The PDK used here is ASAP7 with modified .lib files: the timing, capacitance and power values were changed, while the .lef, .gds and wire RC files are unchanged. All results below are for the modified .lib, and differ from what the original PDK gives.

[config.mk]
export PLATFORM = asap7
export DESIGN_NAME = skid_fifo_writer
export DESIGN_NICKNAME = d
export VERILOG_FILES = /design/src/rtl/skid_fifo_writer_pkg.sv /design/src/rtl/skid_fifo_writer.sv
export SDC_FILE = /design/constraint.sdc
export NUM_CORES = 1
export LEC_CHECK = 0
export BC_NLDM_LIB_FILES = /design/modified/asap7sc7p5t_AO_RVT_FF_nldm_211120.lib /design/modified/asap7sc7p5t_INVBUF_RVT_FF_nldm_220122.lib /design/modified/asap7sc7p5t_OA_RVT_FF_nldm_211120.lib /design/modified/asap7sc7p5t_SIMPLE_RVT_FF_nldm_211120.lib /design/modified/asap7sc7p5t_SEQ_RVT_FF_nldm_220123.lib
export BUFFER_PORTS_ARGS = -buffer_cell BUFx4_ASAP7_75t_R
export CORE_MARGIN = 1
export CORE_UTILIZATION = 35
export CORNER = BC
export CTS_CLUSTER_DIAMETER = 25
export DETAILED_ROUTE_END_ITERATION = 16
export PLACE_DENSITY_LB_ADDON = 0.12
export SLEW_MARGIN = 20
export SYNTH_ARGS = -nofsm -noshare
export SYNTH_HDL_FRONTEND = slang
export SYNTH_SLANG_ARGS = --single-unit
[constraint.sdc]
# times in ps, capacitances in fF
create_clock -name clk -period 395 [get_ports clk]
set_input_delay 39.5 -clock clk [delete_from_list [all_inputs] [get_ports clk]]
set_output_delay 39.5 -clock clk [all_outputs]
set_load 5 [all_outputs]
[src/rtl/skid_fifo_writer_pkg.sv]
// State encoding shared by the skid_fifo_writer write-side adapter.
package skid_fifo_writer_pkg;
  typedef enum logic [1:0] {
    ST_EMPTY = 2'd0,
    ST_ONE   = 2'd1,
    ST_TWO   = 2'd2
  } state_e;
endpackage

[src/rtl/skid_fifo_writer.sv]
// Valid/ready stream to FIFO write-port adapter. A two-entry skid buffer keeps
// s_ready a pure flop, so upstream timing never sees the FIFO's full flag.
module skid_fifo_writer
  import skid_fifo_writer_pkg::*;
#(
  parameter int DWIDTH    = 32,
  parameter int CNT_WIDTH = 16
) (
  input  logic                 clk,
  input  logic                 rst,
  input  logic                 s_valid,
  input  logic [DWIDTH-1:0]    s_data,
  output logic                 s_ready,
  input  logic                 flush,
  input  logic                 fifo_full,
  output logic                 fifo_write,
  output logic [DWIDTH-1:0]    fifo_din,
  output logic [CNT_WIDTH-1:0] word_count
);
  state_e               state_q, state_d;
  logic [DWIDTH-1:0]    out_data_q, out_data_d;
  logic [DWIDTH-1:0]    skid_data_q, skid_data_d;
  logic                 s_ready_q, s_ready_d;
  logic [CNT_WIDTH-1:0] word_count_q, word_count_d;
  logic                 accept, drain;

  assign accept     = s_valid & s_ready_q;
  // Combinational on fifo_full so a released FIFO is written in the same cycle.
  assign drain      = (state_q != ST_EMPTY) & ~fifo_full & ~flush;
  assign fifo_write = drain;
  assign fifo_din   = out_data_q;
  assign s_ready    = s_ready_q;
  assign word_count = word_count_q;

  always_comb begin
    state_d      = state_q;
    out_data_d   = out_data_q;
    skid_data_d  = skid_data_q;
    word_count_d = word_count_q + CNT_WIDTH'(drain);
    if (flush) begin
      state_d = ST_EMPTY;
    end else begin
      case (state_q)
        ST_EMPTY: if (accept) begin
          state_d    = ST_ONE;
          out_data_d = s_data;
        end
        ST_ONE: begin
          if (accept && drain) begin
            out_data_d = s_data;
          end else if (accept) begin
            state_d     = ST_TWO;
            skid_data_d = s_data;
          end else if (drain) begin
            state_d = ST_EMPTY;
          end
        end
        ST_TWO: if (drain) begin
          state_d    = ST_ONE;
          out_data_d = skid_data_q;
        end
        default: state_d = ST_EMPTY;
      endcase
    end
    s_ready_d = (state_d != ST_TWO);
  end

  always_ff @(posedge clk or posedge rst) begin
    if (rst) begin
      state_q      <= ST_EMPTY;
      out_data_q   <= '0;
      skid_data_q  <= '0;
      s_ready_q    <= 1'b0;
      word_count_q <= '0;
    end else begin
      state_q      <= state_d;
      out_data_q   <= out_data_d;
      skid_data_q  <= skid_data_d;
      s_ready_q    <= s_ready_d;
      word_count_q <= word_count_d;
    end
  end
endmodule

[asap7_excerpts/config.mk]
# Some lines of asap7/config.mk
# A value set with ?= is a default, which the design's own settings replace.
export DONT_USE_CELLS          = *x1p*_ASAP7* *xp*_ASAP7*
export DONT_USE_CELLS          += SDF* ICG*
export IO_PLACER_H             ?= M4
export IO_PLACER_V             ?= M5
export PLACE_DENSITY ?= 0.60
export MIN_ROUTING_LAYER       ?= M2
export MIN_CLK_ROUTING_LAYER   ?= M4
export MAX_ROUTING_LAYER       ?= M7
[asap7_excerpts/tech.lef]
# Some lines of asap7/lef/asap7_tech_1x_201209.lef
LAYER M1
  TYPE ROUTING ;
  DIRECTION VERTICAL ;
  PITCH 0.036 ;
  WIDTH 0.018 ;
END M1
LAYER M2
  TYPE ROUTING ;
  DIRECTION HORIZONTAL ;
  WIDTH 0.018 ;
  PITCH 0.045 0.036 ;
END M2
LAYER M3
  TYPE ROUTING ;
  DIRECTION VERTICAL ;
  PITCH 0.036 ;
  WIDTH 0.018 ;
END M3
LAYER M4
  TYPE ROUTING ;
  DIRECTION HORIZONTAL ;
  PITCH 0.048 ;
  WIDTH 0.024 ;
END M4
LAYER M5
  TYPE ROUTING ;
  DIRECTION VERTICAL ;
  PITCH 0.048 ;
  WIDTH 0.024 ;
END M5
LAYER M6
  TYPE ROUTING ;
  DIRECTION HORIZONTAL ;
  PITCH 0.064 ;
  WIDTH 0.032 ;
END M6
LAYER M7
  TYPE ROUTING ;
  DIRECTION VERTICAL ;
  PITCH 0.064 ;
  WIDTH 0.032 ;
  TYPE ROUTING ;
  DIRECTION VERTICAL ;
END M7
# Some lines of asap7/lef/asap7sc7p5t_28_R_1x_220121a.lef
SITE asap7sc7p5t
  CLASS CORE ;
  SIZE 0.054 BY 0.270 ;
END asap7sc7p5t
[asap7_excerpts/setRC.tcl]
# Some lines of asap7/setRC.tcl
# Resistance in kohm and capacitance in fF, per um of wire. Final timing uses extracted values instead.
set_layer_rc -layer M2 -resistance 4.62311E-02 -capacitance 1.84542E-01
set_layer_rc -layer M3 -resistance 3.63251E-02 -capacitance 1.53955E-01
set_layer_rc -layer M4 -resistance 2.03083E-02 -capacitance 1.89434E-01
set_layer_rc -layer M5 -resistance 1.93005E-02 -capacitance 1.71593E-01
set_layer_rc -layer M6 -resistance 1.18619E-02 -capacitance 1.76146E-01
set_layer_rc -layer M7 -resistance 1.25311E-02 -capacitance 1.47030E-01
set_wire_rc -signal -resistance 3.23151E-02 -capacitance 1.73323E-01
set_wire_rc -clock -resistance 5.13971E-02 -capacitance 1.44549E-01
[asap7_excerpts/modified/cells.lib]
/* modified .lib: these are not the original PDK's values */
/* An excerpt, not the whole library; the values are the modified ones that the flow read. Cells:
   for some kinds of gate, the type with the most total area after synthesis of the first run. Some
   cells of the worst setup path after synthesis of the first run are included. Some of that path's
   arcs have their delay table, with only the index points near the path's slews and loads. Of an
   arc's conditions, only those that set its delay on the path are kept. Further tables are
   examples, with their first few index points only. All files have the units and conditions of the
   first. Everything else is left out. */
/* /design/modified/asap7sc7p5t_AO_RVT_FF_nldm_211120.lib (modified) */
library (asap7sc7p5t_AO_RVT_FF_nldm_211120) {
  delay_model : table_lookup;
  capacitive_load_unit (1,ff);
  leakage_power_unit : "1pW";
  time_unit : "1ps";
  voltage_unit : "1V";
  nom_voltage : 0.77;
  lu_table_template (delay_template_7x7_x1) {
    variable_1 : input_net_transition;
    variable_2 : total_output_net_capacitance;
  }
  power_lut_template (power_template_7x7_x1) {
    variable_1 : input_transition_time;
    variable_2 : total_output_net_capacitance;
  }
  cell (AO211x2_ASAP7_75t_R) {
    area : 0.23328;
    pin (Y) {
      direction : output;
      function : "(A1 * A2) + (B) + (C)";
      timing () {
        related_pin : "B";
        timing_sense : positive_unate;
        timing_type : combinational;
        when : "(A1 * !A2 * !C)";
        cell_fall (delay_template_7x7_x1) {
          index_1 ("5, 10, 20");
          index_2 ("1.44, 2.88");
          values ( \
            "14.5585, 16.7076", \
            "15.5411, 17.678", \
            "17.4284, 19.5649" \
          );
        }
      }
    }
    pin (A1) {
      direction : input;
      capacitance : 0.879155;
    }
    pin (A2) {
      direction : input;
      capacitance : 0.833082;
    }
    pin (B) {
      direction : input;
      capacitance : 0.79533;
    }
    pin (C) {
      direction : input;
      capacitance : 0.830777;
    }
  }
  cell (AOI21x1_ASAP7_75t_R) {
    area : 0.11664;
    leakage_power () {
      value : 76.753;
    }
    pin (Y) {
      direction : output;
      function : "(!A1 * !B) + (!A2 * !B)";
      internal_power () {
        related_pin : "B";
        when : "(!A1 * !A2)";
        rise_power (power_template_7x7_x1) {
          index_1 ("5, 10, 20");
          index_2 ("0.36, 0.72, 1.44");
          values ( \
            "0.224112, 0.227412, 0.230841", \
            "0.22034, 0.222171, 0.2254", \
            "0.22327, 0.223924, 0.225099" \
          );
        }
      }
    }
    pin (A1) {
      direction : input;
      capacitance : 1.09102;
    }
    pin (A2) {
      direction : input;
      capacitance : 0.958998;
    }
    pin (B) {
      direction : input;
      capacitance : 1.09263;
    }
  }
}
/* /design/modified/asap7sc7p5t_INVBUF_RVT_FF_nldm_220122.lib (modified) */
library (asap7sc7p5t_INVBUF_RVT_FF_nldm_211120) {
  lu_table_template (delay_template_7x7_x1) {
    variable_1 : input_net_transition;
    variable_2 : total_output_net_capacitance;
  }
  cell (BUFx2_ASAP7_75t_R) {
    area : 0.0729;
    leakage_power () {
      value : 64.3642;
    }
    pin (Y) {
      direction : output;
      function : "A";
      timing () {
        related_pin : "A";
        timing_sense : positive_unate;
        timing_type : combinational;
        cell_rise (delay_template_7x7_x1) {
          index_1 ("5, 10");
          index_2 ("1.44, 2.88");
          values ( \
            "6.28817, 7.42144", \
            "7.04375, 8.17413" \
          );
        }
      }
    }
    pin (A) {
      direction : input;
      capacitance : 0.519338;
    }
  }
  cell (INVx1_ASAP7_75t_R) {
    area : 0.04374;
    leakage_power () {
      value : 18.2651;
    }
    pin (Y) {
      direction : output;
      function : "!A";
      timing () {
        related_pin : "A";
        timing_sense : negative_unate;
        timing_type : combinational;
        cell_rise (delay_template_7x7_x1) {
          index_1 ("5, 10");
          index_2 ("0.72, 1.44");
          values ( \
            "3.1918, 4.40543", \
            "4.1001, 5.43889" \
          );
        }
      }
    }
    pin (A) {
      direction : input;
      capacitance : 0.540136;
    }
  }
}
/* /design/modified/asap7sc7p5t_OA_RVT_FF_nldm_211120.lib (modified) */
library (asap7sc7p5t_OA_RVT_FF_nldm_211120) {
  lu_table_template (delay_template_7x7_x1) {
    variable_1 : input_net_transition;
    variable_2 : total_output_net_capacitance;
  }
  cell (OA21x2_ASAP7_75t_R) {
    area : 0.10206;
    leakage_power () {
      value : 74.5876;
    }
    pin (Y) {
      direction : output;
      function : "(A1 * B) + (A2 * B)";
      timing () {
        related_pin : "A1";
        timing_sense : positive_unate;
        timing_type : combinational;
        cell_rise (delay_template_7x7_x1) {
          index_1 ("5, 10, 20");
          index_2 ("1.44, 2.88");
          values ( \
            "10.5727, 12.2833", \
            "11.5606, 13.2716", \
            "13.4547, 15.1481" \
          );
        }
      }
    }
    pin (A1) {
      direction : input;
      capacitance : 0.476135;
    }
    pin (A2) {
      direction : input;
      capacitance : 0.499337;
    }
    pin (B) {
      direction : input;
      capacitance : 0.489967;
    }
  }
}
/* /design/modified/asap7sc7p5t_SIMPLE_RVT_FF_nldm_211120.lib (modified) */
library (asap7sc7p5t_SIMPLE_RVT_FF_nldm_250407) {
  lu_table_template (delay_template_7x7) {
    variable_1 : input_net_transition;
    variable_2 : total_output_net_capacitance;
  }
  power_lut_template (power_template_7x7) {
    variable_1 : input_transition_time;
    variable_2 : total_output_net_capacitance;
  }
  cell (AND4x1_ASAP7_75t_R) {
    area : 0.10206;
    cell_leakage_power : 34.0754;
    leakage_power () {
      value : 34.0754;
    }
    pin (Y) {
      direction : output;
      function : "(A * B * C * D)";
      timing () {
        related_pin : "A";
        timing_sense : positive_unate;
        timing_type : combinational;
        cell_rise (delay_template_7x7) {
          index_1 ("5, 10");
          index_2 ("0.72, 1.44");
          values ( \
            "9.70749, 11.179", \
            "10.2979, 11.7687" \
          );
        }
      }
    }
    pin (A) {
      direction : input;
      capacitance : 0.683894;
    }
    pin (B) {
      direction : input;
      capacitance : 0.638413;
    }
    pin (C) {
      direction : input;
      capacitance : 0.636595;
    }
    pin (D) {
      direction : input;
      capacitance : 0.655258;
    }
  }
  cell (NAND2x1_ASAP7_75t_R) {
    area : 0.08748;
    cell_leakage_power : 45.2741;
    leakage_power () {
      value : 45.2741;
    }
    pin (Y) {
      direction : output;
      function : "(!A) + (!B)";
      timing () {
        related_pin : "A";
        timing_sense : negative_unate;
        timing_type : combinational;
        cell_rise (delay_template_7x7) {
          index_1 ("5, 10, 20");
          index_2 ("0.72, 1.44");
          values ( \
            "5.27336, 6.6349", \
            "6.38791, 7.75758", \
            "8.36012, 9.98981" \
          );
        }
      }
      internal_power () {
        related_pin : "B";
        rise_power (power_template_7x7) {
          index_1 ("5, 10");
          index_2 ("0.72, 1.44");
          values ( \
            "0.189064, 0.206708", \
            "0.172438, 0.187746" \
          );
        }
      }
    }
    pin (A) {
      direction : input;
      capacitance : 0.938713;
    }
    pin (B) {
      direction : input;
      capacitance : 0.940078;
    }
  }
  cell (NOR2x1_ASAP7_75t_R) {
    area : 0.08748;
    cell_leakage_power : 37.6158;
    leakage_power () {
      value : 37.6158;
    }
    pin (Y) {
      direction : output;
      function : "(!A * !B)";
      timing () {
        related_pin : "A";
        timing_sense : negative_unate;
        timing_type : combinational;
        cell_rise (delay_template_7x7) {
          index_1 ("5, 10");
          index_2 ("0.72, 1.44");
          values ( \
            "3.5695, 4.56331", \
            "4.21066, 5.23619" \
          );
        }
      }
    }
    pin (A) {
      direction : input;
      capacitance : 0.860658;
    }
    pin (B) {
      direction : input;
      capacitance : 0.87231;
    }
  }
  cell (OR3x1_ASAP7_75t_R) {
    area : 0.08748;
    cell_leakage_power : 64.0699;
    leakage_power () {
      value : 64.0699;
    }
    pin (Y) {
      direction : output;
      function : "(A) + (B) + (C)";
      timing () {
        related_pin : "C";
        timing_sense : positive_unate;
        timing_type : combinational;
        cell_fall (delay_template_7x7) {
          index_1 ("10, 20, 40");
          index_2 ("1.44, 2.88, 5.76");
          values ( \
            "15.0791, 17.8469, 22.6481", \
            "16.1782, 18.9473, 23.7527", \
            "17.8912, 20.7403, 25.6136" \
          );
        }
      }
    }
    pin (A) {
      direction : input;
      capacitance : 0.503345;
    }
    pin (B) {
      direction : input;
      capacitance : 0.472154;
    }
    pin (C) {
      direction : input;
      capacitance : 0.497626;
    }
  }
  cell (OR4x1_ASAP7_75t_R) {
    area : 0.10206;
    pin (Y) {
      direction : output;
      function : "(A) + (B) + (C) + (D)";
      timing () {
        related_pin : "C";
        timing_sense : positive_unate;
        timing_type : combinational;
        cell_fall (delay_template_7x7) {
          index_1 ("5, 10, 20");
          index_2 ("2.88, 5.76");
          values ( \
            "21.1886, 26.3368", \
            "21.7641, 26.9135", \
            "22.9105, 28.0617" \
          );
        }
      }
    }
    pin (A) {
      direction : input;
      capacitance : 0.505836;
    }
    pin (B) {
      direction : input;
      capacitance : 0.472507;
    }
    pin (C) {
      direction : input;
      capacitance : 0.471497;
    }
    pin (D) {
      direction : input;
      capacitance : 0.485441;
    }
  }
  cell (TIEHIx1_ASAP7_75t_R) {
    area : 0.04374;
    cell_leakage_power : 0.570798;
    leakage_power () {
      value : 0.570798;
    }
    pin (H) {
      direction : output;
      function : "1";
    }
  }
  cell (XNOR2x1_ASAP7_75t_R) {
    area : 0.17496;
    pin (Y) {
      direction : output;
      function : "(A * B) + (!A * !B)";
      timing () {
        related_pin : "B";
        timing_sense : non_unate;
        timing_type : combinational;
        cell_rise (delay_template_7x7) {
          index_1 ("10, 20, 40");
          index_2 ("0.72, 1.44");
          values ( \
            "7.04497, 8.60706", \
            "8.49099, 10.3145", \
            "10.6492, 12.8334" \
          );
        }
      }
    }
    pin (A) {
      direction : input;
      capacitance : 1.59716;
    }
    pin (B) {
      direction : input;
      capacitance : 1.61428;
    }
  }
  cell (XNOR2x2_ASAP7_75t_R) {
    area : 0.16038;
    cell_leakage_power : 100.337;
    leakage_power () {
      value : 100.337;
    }
    pin (Y) {
      direction : output;
      function : "(A * B) + (!A * !B)";
    }
    pin (A) {
      direction : input;
      capacitance : 1.02813;
    }
    pin (B) {
      direction : input;
      capacitance : 0.963623;
    }
  }
}
/* /design/modified/asap7sc7p5t_SEQ_RVT_FF_nldm_220123.lib (modified) */
library (asap7sc7p5t_SEQ_RVT_FF_nldm_220123) {
  lu_table_template (delay_template_7x7) {
    variable_1 : input_net_transition;
    variable_2 : total_output_net_capacitance;
  }
  power_lut_template (passive_power_template_7x1) {
    variable_1 : input_transition_time;
  }
  cell (DFFASRHQNx1_ASAP7_75t_R) {
    area : 0.37908;
    leakage_power () {
      value : 141.097;
    }
    pin (QN) {
      direction : output;
      function : "IQN";
      timing () {
        related_pin : "CLK";
        timing_sense : non_unate;
        timing_type : rising_edge;
        cell_rise (delay_template_7x7) {
          index_1 ("5, 10");
          index_2 ("0.72, 1.44, 2.88");
          values ( \
            "24.0135, 26.3093, 30.0985", \
            "24.9984, 27.3007, 31.0917" \
          );
        }
      }
    }
    pin (CLK) {
      direction : input;
      capacitance : 0.432711;
      internal_power () {
        when : "(!D * !RESETN * !SETN * !QN)";
        rise_power (passive_power_template_7x1) {
          index_1 ("5, 10, 20");
          values ( \
            "0.36126, 0.356033, 0.35097" \
          );
        }
      }
    }
    pin (D) {
      direction : input;
      capacitance : 0.536149;
    }
    pin (RESETN) {
      direction : input;
      capacitance : 0.690502;
    }
    pin (SETN) {
      direction : input;
      capacitance : 1.00144;
    }
    ff (IQN,IQNN) {
      clear : "!SETN";
      clocked_on : "CLK";
      next_state : "!D";
      preset : "!RESETN";
    }
  }
}
# results with the modified .lib
* Use of the excerpt's cells after synthesis of the first run
** Cells by type
- DFFASRHQNx1 :: number 83, total area 31.464 µm²
- NAND2x1 :: number 69, total area 6.036 µm²
- AOI21x1 :: number 33, total area 3.849 µm²
- OR3x1 :: number 40, total area 3.499 µm²
- AND4x1 :: number 32, total area 3.266 µm²
- OA21x2 :: number 32, total area 3.266 µm²
- INVx1 :: number 56, total area 2.449 µm²
- BUFx2 :: number 25, total area 1.822 µm²
- XNOR2x2 :: number 9, total area 1.443 µm²
- OR4x1 :: number 4, total area 0.408 µm²
- XNOR2x1 :: number 2, total area 0.350 µm²
- AO211x2 :: number 1, total area 0.233 µm²
- NOR2x1 :: number 1, total area 0.087 µm²
- TIEHIx1 :: number 1, total area 0.044 µm²
- types not in the excerpt (6) :: number 17, total area 1.750 µm²
- total :: number 405, total area 59.968 µm²

* Cell delays on the worst setup path before layout of the first run
Ideal clock, no wire load.
** Start of the path
- Path kind :: input-to-reg
- Arrival at the input port :: 39.5 ps
** Arcs
- AO211x2 :: pins B to Y, edge in and out fall to fall, input transition 0.0 ps, load 2.38 fF, cell delay 15.0 ps, output arrival 54.5 ps
- OR4x1 :: pins C to Y, edge in and out fall to fall, input transition 8.7 ps, load 4.09 fF, cell delay 23.8 ps, output arrival 78.3 ps
- OR4x1 :: pins C to Y, edge in and out fall to fall, input transition 17.2 ps, load 3.53 fF, cell delay 23.7 ps, output arrival 102.0 ps
- OR3x1 :: pins C to Y, edge in and out fall to fall, input transition 15.4 ps, load 2.19 fF, cell delay 17.1 ps, output arrival 119.1 ps
- XNOR2x1 :: pins B to Y, edge in and out fall to rise, input transition 10.2 ps, load 0.54 fF, cell delay 6.7 ps, output arrival 125.8 ps
** At the end point
- Arrival :: 125.8 ps
- Required time :: 385.2 ps
- Slack :: 259.4 ps

# results with the modified .lib
==> qor.txt, run 1 <==
Outcome: completed
GRT Total Usage: 6.75%
Max Fclk: 3.52 GHz
DRT M2 WL: 490 µm
CTS Buffer Depth: 2
Largest cells by area after synthesis: DFFASRHQNx1 52%, NAND2x1 10%, AOI21x1 6.4%
Postcts setup bufs: 0
Req. time, crit path: 407 ps
Slew @ Worst Pin: 167 ps
Crit path arrival time: 296 ps
Power, Total: 922 µW
Leakage: 0.0273 µW
Max Clock Skew: 1.55 ps
Final Cell Area: 75.4 µm²
Routed WL: 1.22 mm
Max_cap viols: 0
Hpwl dp: 826 µm
Most frequent cells after synthesis: 83 x DFFASRHQNx1, 69 x NAND2x1, 56 x INVx1
Routability cong.: 0.524
Total number of vias: 4186
Final setup vio count: 0
Area grow syn2layout: 25.8%
Startpoint types: register
Tcrit/Tclk final: 71.9%
Vias in the first global route: 3962
Crit. End Element: register
Worst-skew pair later-pin latency: 22 ps
Number of top-level pins: 87
PostCTS Resize Cnt: 0
Hold buffer count at CTS: 0
Crit path max fanout: 35
Cell taking the most area after synthesis: DFFASRHQNx1
Async S/R FF share, synth: 100%
Synth warnings: 1
Die W: 15.1 µm
Avg Synthesized Cell Area: 0.148 µm²
Max H-tree Level: 3
Routed wl M3: 593 µm
Relative slew slack: 47.9%
Core Area: 169 µm²
RSZ-0062 raised after global routing: false
Peak supply drop: 0.00237 V
Setup crit end: fifo_din[6]$_DFFE_PP0P_
M4 WL: 78 µm
Die area: 228 µm²
Fin Hold WS: 22.0 ps
Antenna-violating nets left: 0
Synth top area share: 52.5%
# diodes: 0
Vias per std cell: 6.32
Final Util: 44.7%
Netlist Area Pre-Place: 60.0 µm²
Row cnt: 48
WL/cell: 1.84 µm
Max Slew Vio Count: 0
R2r startpoint: state_q[1]$_DFF_PP0_
Flop and latch count out of synthesis: 83
Post-Synthesis Cells: 405
Final net count: 599
Register area share after synthesis: 52.5%
Clock edge transition at the registers on the reported setup and hold paths: 9 ps
Tightest Hold Check Type: input port to register
Buffers on Ports: 86
Fin crit period: 284 ps
Top-count cell post-synth: DFFASRHQNx1
Reg-to-reg slack, setup: 111 ps
Reg area: 31.5 µm²
DRC errors left: 0
Ratio of cells with drive above 1 in the final layout: 27.4%
Reg2reg end: fifo_din[6]$_DFFE_PP0P_
Top FF cell, synth: DFFASRHQNx1
Multi-input logic area: 24.2 µm²
First-pass GRT wire length: 1.97 mm
Pre-Repair DR Iteration Count: 2
Die Height: 15.1 µm
Distinct cells, synth: 20
Iteration-0 DRC Markers: 49
Total congestion overflow: 0
Hold Fails Final Rpt: 0
Reg2Reg Depth: 6
# fillers: 904
CTS tree: done
Largest net degree at the start of global routing: 65
Worst setup path class: register to register
Inserted Clock Buffers: 9
CP startpoint: state_q[1]$_DFF_PP0_
Worst Hold Depth: 2
Setup Total Neg Slack: 0 ps
Placed Area: 73.8 µm²
Max layer used: M5
Clock root buffer: BUFx4
PD cells: 12200 mW/mm²
Initial Util: 35.6%
Clk sinks: 83
cells by family (layout without fill, tap and decap cells):
family / count (synthesis) / in the layout / share of synthesized area, %
buffers and inverters: 81 / 160 / 7.12
and+or+nand+nor: 154 / 154 / 23.3
xor gates and xnor gates: 11 / 11 / 2.99
DFF: 83 / 83 / 52.5
other: 1 / 83 / 0.0729
AOI/OAI and AO/OA: 75 / 75 / 14.0
cell usage in the layout (no fill, tap or decap), drive strengths merged:
cell type / instances
OAI21: 5
OR4: 4
NAND2: 69
OA22: 1
AND2: 6
AOI21: 33
OAI22: 1
AO211: 1
INV: 57
NOR2: 1
DFFASRHQN: 83
OA21: 32
XNOR2: 11
AND4: 32
TIEHI: 83
AO21: 2
OR2: 2
BUF: 103
OR3: 40
power by group:
part           total [µW]  internal, µW  switching [µW]
logic                 282           131             151
registers             472           421            50.9
clock network         168          75.1            93.1
final cells by class:
| class | count | area share, % |
|---|---|---|
| flip-flops and latches | 83 | 41.7 |
| multi-input cells | 240 | 32.1 |
| repair buffers | 89 | 12.3 |
| tie cells | 83 | 4.81 |
| well taps | 96 | 3.71 |
| inverters | 56 | 3.25 |
| clock buffers | 14 | 2.05 |
| clock inverters | 1 | 0.116 |
worst min path at each step:
stage	start	slack, ps	end
after global routing	flush	21	state_q[0]$_DFF_PP0_
after CTS	flush	21	state_q[0]$_DFF_PP0_
after global placement	fifo_din[20]$_DFFE_PP0P_	25	fifo_din[20]$_DFFE_PP0P_
final	flush	22	state_q[0]$_DFF_PP0_
after floorplan	fifo_din[0]$_DFFE_PP0P_	24	fifo_din[0]$_DFFE_PP0P_
after detailed placement	fifo_din[31]$_DFFE_PP0P_	25	fifo_din[31]$_DFFE_PP0P_
critical path, cell delays in order (launching register included):
cell and delay, ps:
DFFASRHQNx1 61, INVx1 18, NAND2x1 5, BUFx3 19, OAI22x1 56, NAND2x1 75, AOI21x1 18
sequential cells by signal, indices dropped and copies added (netlist names):
name,cells
skid_data_q,32
word_count,16
fifo_din,32
state_q,2
s_ready,1
routing by layer:
metal,up-vias,GRT usage (%)
M4,55,2.14
M5,0,2.86
M6,0,0
M1,1553,-
M2,2377,15.1
M7,-,0
M3,201,13.1
per-stage QoR:
step	cells	setup WS (ps)
finish	662	111
global route	662	99.9
CTS	662	117
detailed placement	647	118
global placement	646	122
floorplan	487	259
Note: power is estimated with default switching activity, not from simulation.
==> inputs of run 2 (changes only) <==
Settings changed: ABC_AREA set to 1.
Clock period 395 ps to 270 ps, I/O delays scaled along.
# results with the modified .lib
==> run 2 against run 1 <==
Non-clock buffer count up 1. Fmax up 100%. Hold slack worse by 12 ps. Sequential share of layout area down 5.9 points. Synthesized cell count up 23%. Critical path depth unchanged. Clock power up 70%. Core utilization down 1.9 points. Combinational power up 140%. First-iteration DRC count up 110%. Die area up 19%.
==> qor.txt, run 2 <==
Leakage: 0.0317 µW (+16%)
Iteration-0 DRC Markers: 103 (+110%)
Clock root buffer: BUFx4
Worst-skew pair later-pin latency: 23 ps (about the same)
Die W: 16.4 µm (+8.9%)
Largest cells by area after synthesis: DFFASRHQNx1 43%, NOR2x2 11%, NOR2x1 9.6%
Area grow syn2layout: 20.6%
Max Clock Skew: 2.15 ps (+0.598 ps)
Commonest non-fill, non-tap cells in the layout: 95 x BUFx4, 91 x INVx1, 83 x DFFASRHQNx1, 83 x TIEHIx1, 80 x NOR2x1
Die area: 270 µm² (+19%)
Final net count: 701 (+17%)
Most common cell after layout, fill and taps aside: BUFx4
Cell taking the most area after synthesis: DFFASRHQNx1
Antenna-violating nets left: 0 (unchanged)
Reg-to-reg slack, setup: 131 ps (+20 ps)
Pre-Repair DR Iteration Count: 4 (+2)
Total congestion overflow: 0 (unchanged)
Crit path buf inv count: 1 (-1)
Die Height: 16.4 µm (+8.9%)
# diodes: 0 (unchanged)
Inserted Clock Buffers: 9 (unchanged)
Max Fclk: 7.18 GHz (+100%)
Top FF cell, synth: DFFASRHQNx1
Final setup vio count: 0 (unchanged)
Setup Total Neg Slack: 0 ps (unchanged)
Req. time, crit path: 283 ps (-124 ps)
Slowest CP cell: DFFASRHQNx1
RSZ-0062 raised after global routing: false
CP top delay family: simple AND/OR/NAND/NOR gates
Reg2Reg Depth: 6 (unchanged)
Netlist Area Pre-Place: 73.0 µm² (+22%)
Hold buffer count at CTS: 0 (unchanged)
Ratio of cells with drive above 1 in the final layout: 36.1% (+8.7 points)
Hold Fails Final Rpt: 0 (unchanged)
Most frequent cells after synthesis: 91 x INVx1, 83 x DFFASRHQNx1, 80 x NOR2x1
Peak supply drop: 0.00380 V (+60%)
Core Area: 206 µm² (+22%)
Slew @ Worst Pin: 124 ps (-42.6 ps)
Worst Hold Depth: 3 (+1)
Buffers on Ports: 86 (unchanged)
Clk sinks: 83 (unchanged)
PostCTS Resize Cnt: 0 (unchanged)
Routed WL: 1.23 mm (+1.2%)
GRT Total Usage: 5.95% (-0.80 points)
DRC errors left: 0 (unchanged)
Largest stage delay, worst path: 36 ps (-39 ps)
Avg Synthesized Cell Area: 0.146 µm² (-1.5%)
Hold_sp: s_data[6]
Tcrit/Tclk final: 51.6% (-20 points)
Distinct cells, synth: 27 (+35%)
Synth warnings: 1 (unchanged)
Hpwl dp: 899 µm (+8.8%)
Placed Cells: 759 (+17%)
Register area share after synthesis: 43.1% (-9.3 points)
Flop and latch count out of synthesis: 83 (unchanged)
Reg2reg end: skid_data_q[15]$_DFFE_PP0P_
Postcts setup bufs: 0 (unchanged)
CTS Buffer Depth: 2 (unchanged)
Max Slew Vio Count: 0 (unchanged)
Vias per std cell: 5.52 (-13%)
Vias in the first global route: 4215 (+6.4%)
First-pass GRT wire length: 2.03 mm (+3.3%)
Max H-tree Level: 3 (unchanged)
# fillers: 1058 (+17%)
R2r startpoint: state_q[1]$_DFF_PP0_
Multi-input logic area: 34.3 µm² (+42%)
Largest net degree at the start of global routing: 66 (+1.5%)
CTS tree: done
Crit path arrival time: 152 ps (-144 ps)
CP startpoint: state_q[1]$_DFF_PP0_
Worst path cell trace: AND2x4 > OAI21x1 > NOR2x2 > INVx6 > NOR2x1 > NOR2x2
Initial Util: 35.5% (-0.061 points)
Routability cong.: 0.535 (+2.0%)
PD cells: 19700 mW/mm² (+61%)
WL/cell: 1.59 µm (-13%)
Final Non-Filler Cells: 774 (+17%)
Crit-path most repeated cell: NOR2x2
Outcome: completed
Worst Hold End: skid_data_q[6]$_DFFE_PP0P_
Max_cap viols: 0 (unchanged)
Synth top area share: 43.1% (-9.3 points)
Startpoint types: register
Fin crit period: 139 ps (-145 ps)
Top-count cell post-synth: INVx1
Worst setup path class: register to register
Clock edge transition at the registers on the reported setup and hold paths: 10 ps (about the same)
Crit path max fanout: 33 (-5.7%)
Number of top-level pins: 87 (unchanged)
Reg area: 31.5 µm² (unchanged)
Row cnt: 53 (+10%)
Tightest Hold Check Type: input port to register
Post-Synthesis Cells: 500 (+23%)
Relative slew slack: 61.3% (+13 points)
Async S/R FF share, synth: 100% (unchanged)
Total number of vias: 4273 (+2.1%)
Crit. End Element: register
[run 2: changes by cell type in the layout (fill, tap and decap cells not counted), moves of 31 or more]
cell	delta
NAND2x2	+32
INVx1	+35
OR3x1	-40
NOR2x1	+79
AND4x1	-32
AOI21x1	-31
NOR2x2	+53
[run 2: cells by family after synthesis]
family | count (synthesis) | share of synthesized area, %
fa+ha+maj | 2 | 0.360
simple gates | 227 | 35.3
other cells | 1 | 0.0600
compound gates | 68 | 10.2
flops | 83 | 43.1
buf+inv | 114 | 9.79
xor+xnor | 5 | 1.12
[run 2: layer usage]
layer	GRT usage (%)	vias to the layer above	wire [µm]
M6	0	0	0
M3	11.4	164	586
M2	13.0	2337	481
M1	-	1716	-
M4	2.60	56	111
M5	2.28	0	50
M7	0	-	0
[run 2: report_power, final]
group / switching, µW / internal (µW)
Clock: 140 / 146
Sequential: 98.3 / 676
Combinational: 367 / 306
[run 2: layout make-up]
type | count | share of cell area (%)
Timing Repair Buffer | 90 | 10.4
Sequential cell | 83 | 35.8
Tap cell | 106 | 3.51
Clock buffer | 15 | 2.25
Multi-Input combinational cell | 302 | 39.0
Tie cell | 83 | 4.13
Inverter | 95 | 4.89
[run 2: tightest hold or removal path: stages]
cell and delay [ps]:
BUFx4 8, NOR2x2 3, NOR2x2 2
[run 2: how the worst max path moves through the flow]
stage | end | slack (ps) | depth (start not counted)
floorplan | fifo_din[0]$_DFFE_PP0P_ | 162 | 1
global placement | skid_data_q[12]$_DFFE_PP0P_ | 136 | 6
detailed placement | skid_data_q[16]$_DFFE_PP0P_ | 134 | 6
CTS | skid_data_q[16]$_DFFE_PP0P_ | 132 | 6
global route | skid_data_q[12]$_DFFE_PP0P_ | 124 | 6
finish | skid_data_q[15]$_DFFE_PP0P_ | 131 | 6
[run 2: through the flow]
| step | utilization, % | hold slack, ps | power [µW] | worst slack, ps | area (µm²) |
|---|---|---|---|---|---|
| final | 42.8 | 10.4 | 1730 | 131 | 88.0 |
| after global routing | 42.8 | 9.45 | 1800 | 124 | 88.0 |
| after CTS | 42.8 | 9.68 | 1750 | 132 | 88.0 |
| after detailed placement | 41.8 | 23.0 | 1460 | 134 | 86.0 |
| after global placement | 41.8 | 22.9 | 1460 | 136 | 86.0 |
| after floorplan | - | 22.2 | 1320 | 162 | 76.5 |
==> inputs of run 3 (changes only) <==
Settings changed: ABC_AREA 1 to 0.
Clock period 270 ps to 134 ps, I/O delays scaled along.
# results with the modified .lib
==> run 3 against run 2 <==
The flow now finishes with violations (hold timing, setup timing). Clock skew fell by 0.79 ps. Hold slack got worse by 12 ps. Flip-flop and latch count stayed put. Routed wire length rose by 3.3%. Design area down 13%. Sequential power increased by 78%. Combinational power up 27%.
==> qor.txt, run 3 (synthesis gave the netlist of run 1 again) <==
Outcome: complete, but fails checks
Violated checks: hold timing, setup timing
Worst setup margin: -12.7 ps (-143 ps)
Iteration-0 DRC Markers: 89 (-14%)
Switch share: 32.0% (-3.0 points)
Startpoint types: register
Core Area: 169 µm² (-18%)
Crit path buf inv count: 3 (+2)
Slowest CP cell: DFFASRHQNx1
Reg area: 31.5 µm² (unchanged)
Clock edge transition at the registers on the reported setup and hold paths: 8 ps (about the same)
Total number of vias: 4277 (+0.094%)
Largest stage delay, worst path: 27 ps (-9 ps)
Multi-input logic area: 24.2 µm² (-29%)
Area grow syn2layout: 28.0%
Max Slew Vio Count: 0 (unchanged)
Hold Fails Final Rpt: 2 (+2)
Reg2reg end: skid_data_q[1]$_DFFE_PP0P_
Clk pwr share: 18.7% (+2.2 points)
Reg power frac: 50.2% (+5.5 points)
Routability cong.: 0.572 (+7.0%)
Number of top-level pins: 87 (unchanged)
# diodes: 0 (unchanged)
Initial Util: 35.6% (+0.061 points)
Hpwl dp: 820 µm (-8.7%)
Clock root buffer: BUFx4
Worst-skew pair later-pin latency: 22 ps (about the same)
Max Fclk: 6.82 GHz (-5.1%)
Crit. End Element: register
Worst setup path class: register to register
P_int: 1870 µW (+66%)
Peak supply drop: 0.00773 V (+100%)
Crit path arrival time: 159 ps (+7 ps)
Tightest Hold Check Type: input port to asynchronous set/reset pin
Setup Total Neg Slack: -114 ps (-114 ps)
Slew @ Worst Pin: 160 ps (+36.5 ps)
Vias in the first global route: 4080 (-3.2%)
Clk sinks: 83 (unchanged)
# fillers: 864 (-18%)
WL/cell: 1.87 µm (+18%)
Max Clock Skew: 1.36 ps (-0.791 ps)
Total congestion overflow: 0 (unchanged)
Max H-tree Level: 3 (unchanged)
NetSw: 880 µW (+45%)
CTS Buffer Depth: 2 (unchanged)
Reg2Reg Depth: 7 (+1)
Power, Total: 2750 µW (+59%)
Ratio of cells with drive above 1 in the final layout: 29.6% (-6.5 points)
Reg-to-reg slack, setup: -13 ps (-143 ps)
Final net count: 614 (-12%)
Final setup vio count: 16 (+16)
Leakage: 0.0285 µW (-10%)
Die Height: 15.1 µm (-8.2%)
First-pass GRT wire length: 2.06 mm (+1.2%)
Routed WL: 1.27 mm (+3.3%)
RSZ-0062 raised after global routing: false
CP top delay family: simple AND/OR/NAND/NOR gates
Relative slew slack: 49.9% (-11 points)
Most common cell after layout, fill and taps aside: BUFx4
Postcts setup bufs: 0 (unchanged)
Largest net degree at the start of global routing: 84 (+27%)
Row cnt: 48 (-9.4%)
Tcrit/Tclk final: 109% (+58 points)
Comb power frac: 31.1% (-7.7 points)
Vias per std cell: 6.31 (+14%)
Crit path max fanout: 44 (+33%)
PD cells: 35900 mW/mm² (+82%)
Pre-Repair DR Iteration Count: 3 (-1)
Commonest non-fill, non-tap cells in the layout: 95 x BUFx4, 83 x DFFASRHQNx1, 83 x TIEHIx1
Fin crit period: 147 ps (+7.50 ps)
Die W: 15.1 µm (-8.2%)
Inserted Clock Buffers: 9 (unchanged)
Req. time, crit path: 146 ps (-136 ps)
R2r startpoint: state_q[1]$_DFF_PP0_
GRT Total Usage: 7.07% (+1.1 points)
Worst path cell trace: BUFx5 > INVx1 > OR4x1 > OR2x2 > BUFx6f > NAND2x1 > OA21x2
Die area: 228 µm² (-16%)
Antenna-violating nets left: 0 (unchanged)
Fin Hold WS: -1.97 ps (-12.3 ps)
CTS tree: done
Max_cap viols: 0 (unchanged)
Buffers on Ports: 86 (unchanged)
DRC errors left: 0 (unchanged)
## run 3: worst reg2reg max path: stages (launching register included)
cell	delay (ps)
DFFASRHQNx1	27
BUFx5	12
INVx1	17
OR4x1	18
OR2x2	12
BUFx6f	8
NAND2x1	33
OA21x2	11
## run 3: layout make-up
cell class | count | area share (%)
timing repair buffer | 104 | 13.6
tap | 96 | 3.65
inverter | 56 | 3.19
clock inverter | 1 | 0.0950
sequential | 83 | 41.0
clock buffer | 15 | 2.17
multi-input combinational | 240 | 31.6
tie | 83 | 4.73
## run 3: stage by stage
stage | area, µm² | std cells | setup slack, ps | hold slack, ps | utilization [%]
5_1_grt | 76.8 | 678 | 3.31 | 0.0216 | 45.5
3_5_place_dp | 74.6 | 658 | 8.38 | 18.5 | 44.3
3_3_place_gp | 74.6 | 658 | 10.9 | 18.4 | 44.3
4_1_cts | 76.5 | 675 | 7.52 | 0.0477 | 45.3
2_1_floorplan | 63.6 | 487 | 2.89 | 9.60 | -
6_report | 76.8 | 678 | -12.7 | -1.97 | 45.5
## run 3: metal layers
layer | wire length (µm) | track usage, % | vias up
M1 | - | - | 1586
M2 | 522 | 16.3 | 2420
M3 | 607 | 13.4 | 217
M4 | 89 | 2.23 | 54
M5 | 50 | 2.84 | 0
M6 | 0 | 0 | 0
M7 | 0 | 0 | -
## run 3: how the worst max path moves through the flow
stage                    startpoint  slack, ps  cells after the start                     endpoint
2_1_floorplan  state_q[1]$_DFF_PP0_          3                      5     word_count[13]$_DFF_PP0_
4_1_cts        state_q[1]$_DFF_PP0_          8                      7  skid_data_q[16]$_DFFE_PP0P_
6_report       state_q[1]$_DFF_PP0_        -13                      7   skid_data_q[1]$_DFFE_PP0P_
3_3_place_gp   state_q[0]$_DFF_PP0_         11                      5     word_count[15]$_DFF_PP0_
3_5_place_dp   state_q[1]$_DFF_PP0_          8                      7  skid_data_q[13]$_DFFE_PP0P_
5_1_grt        state_q[1]$_DFF_PP0_          3                      7  skid_data_q[10]$_DFFE_PP0P_
## run 3: power groups by stage
stage | clock, µW | sequential, µW | combinational [µW]
2_1_floorplan | 0 | 1380 | 605
3_3_place_gp | 0 | 1390 | 851
3_5_place_dp | 0 | 1400 | 858
4_1_cts | 527 | 1380 | 862
5_1_grt | 549 | 1400 | 899
6_report | 514 | 1380 | 856
## run 3: what timing repair did
item	in CTS	in global routing
hold endpoints to repair	1	3
gates resized for setup	0	3
hold buffers	1	3
endpoints found under the setup margin	0	16
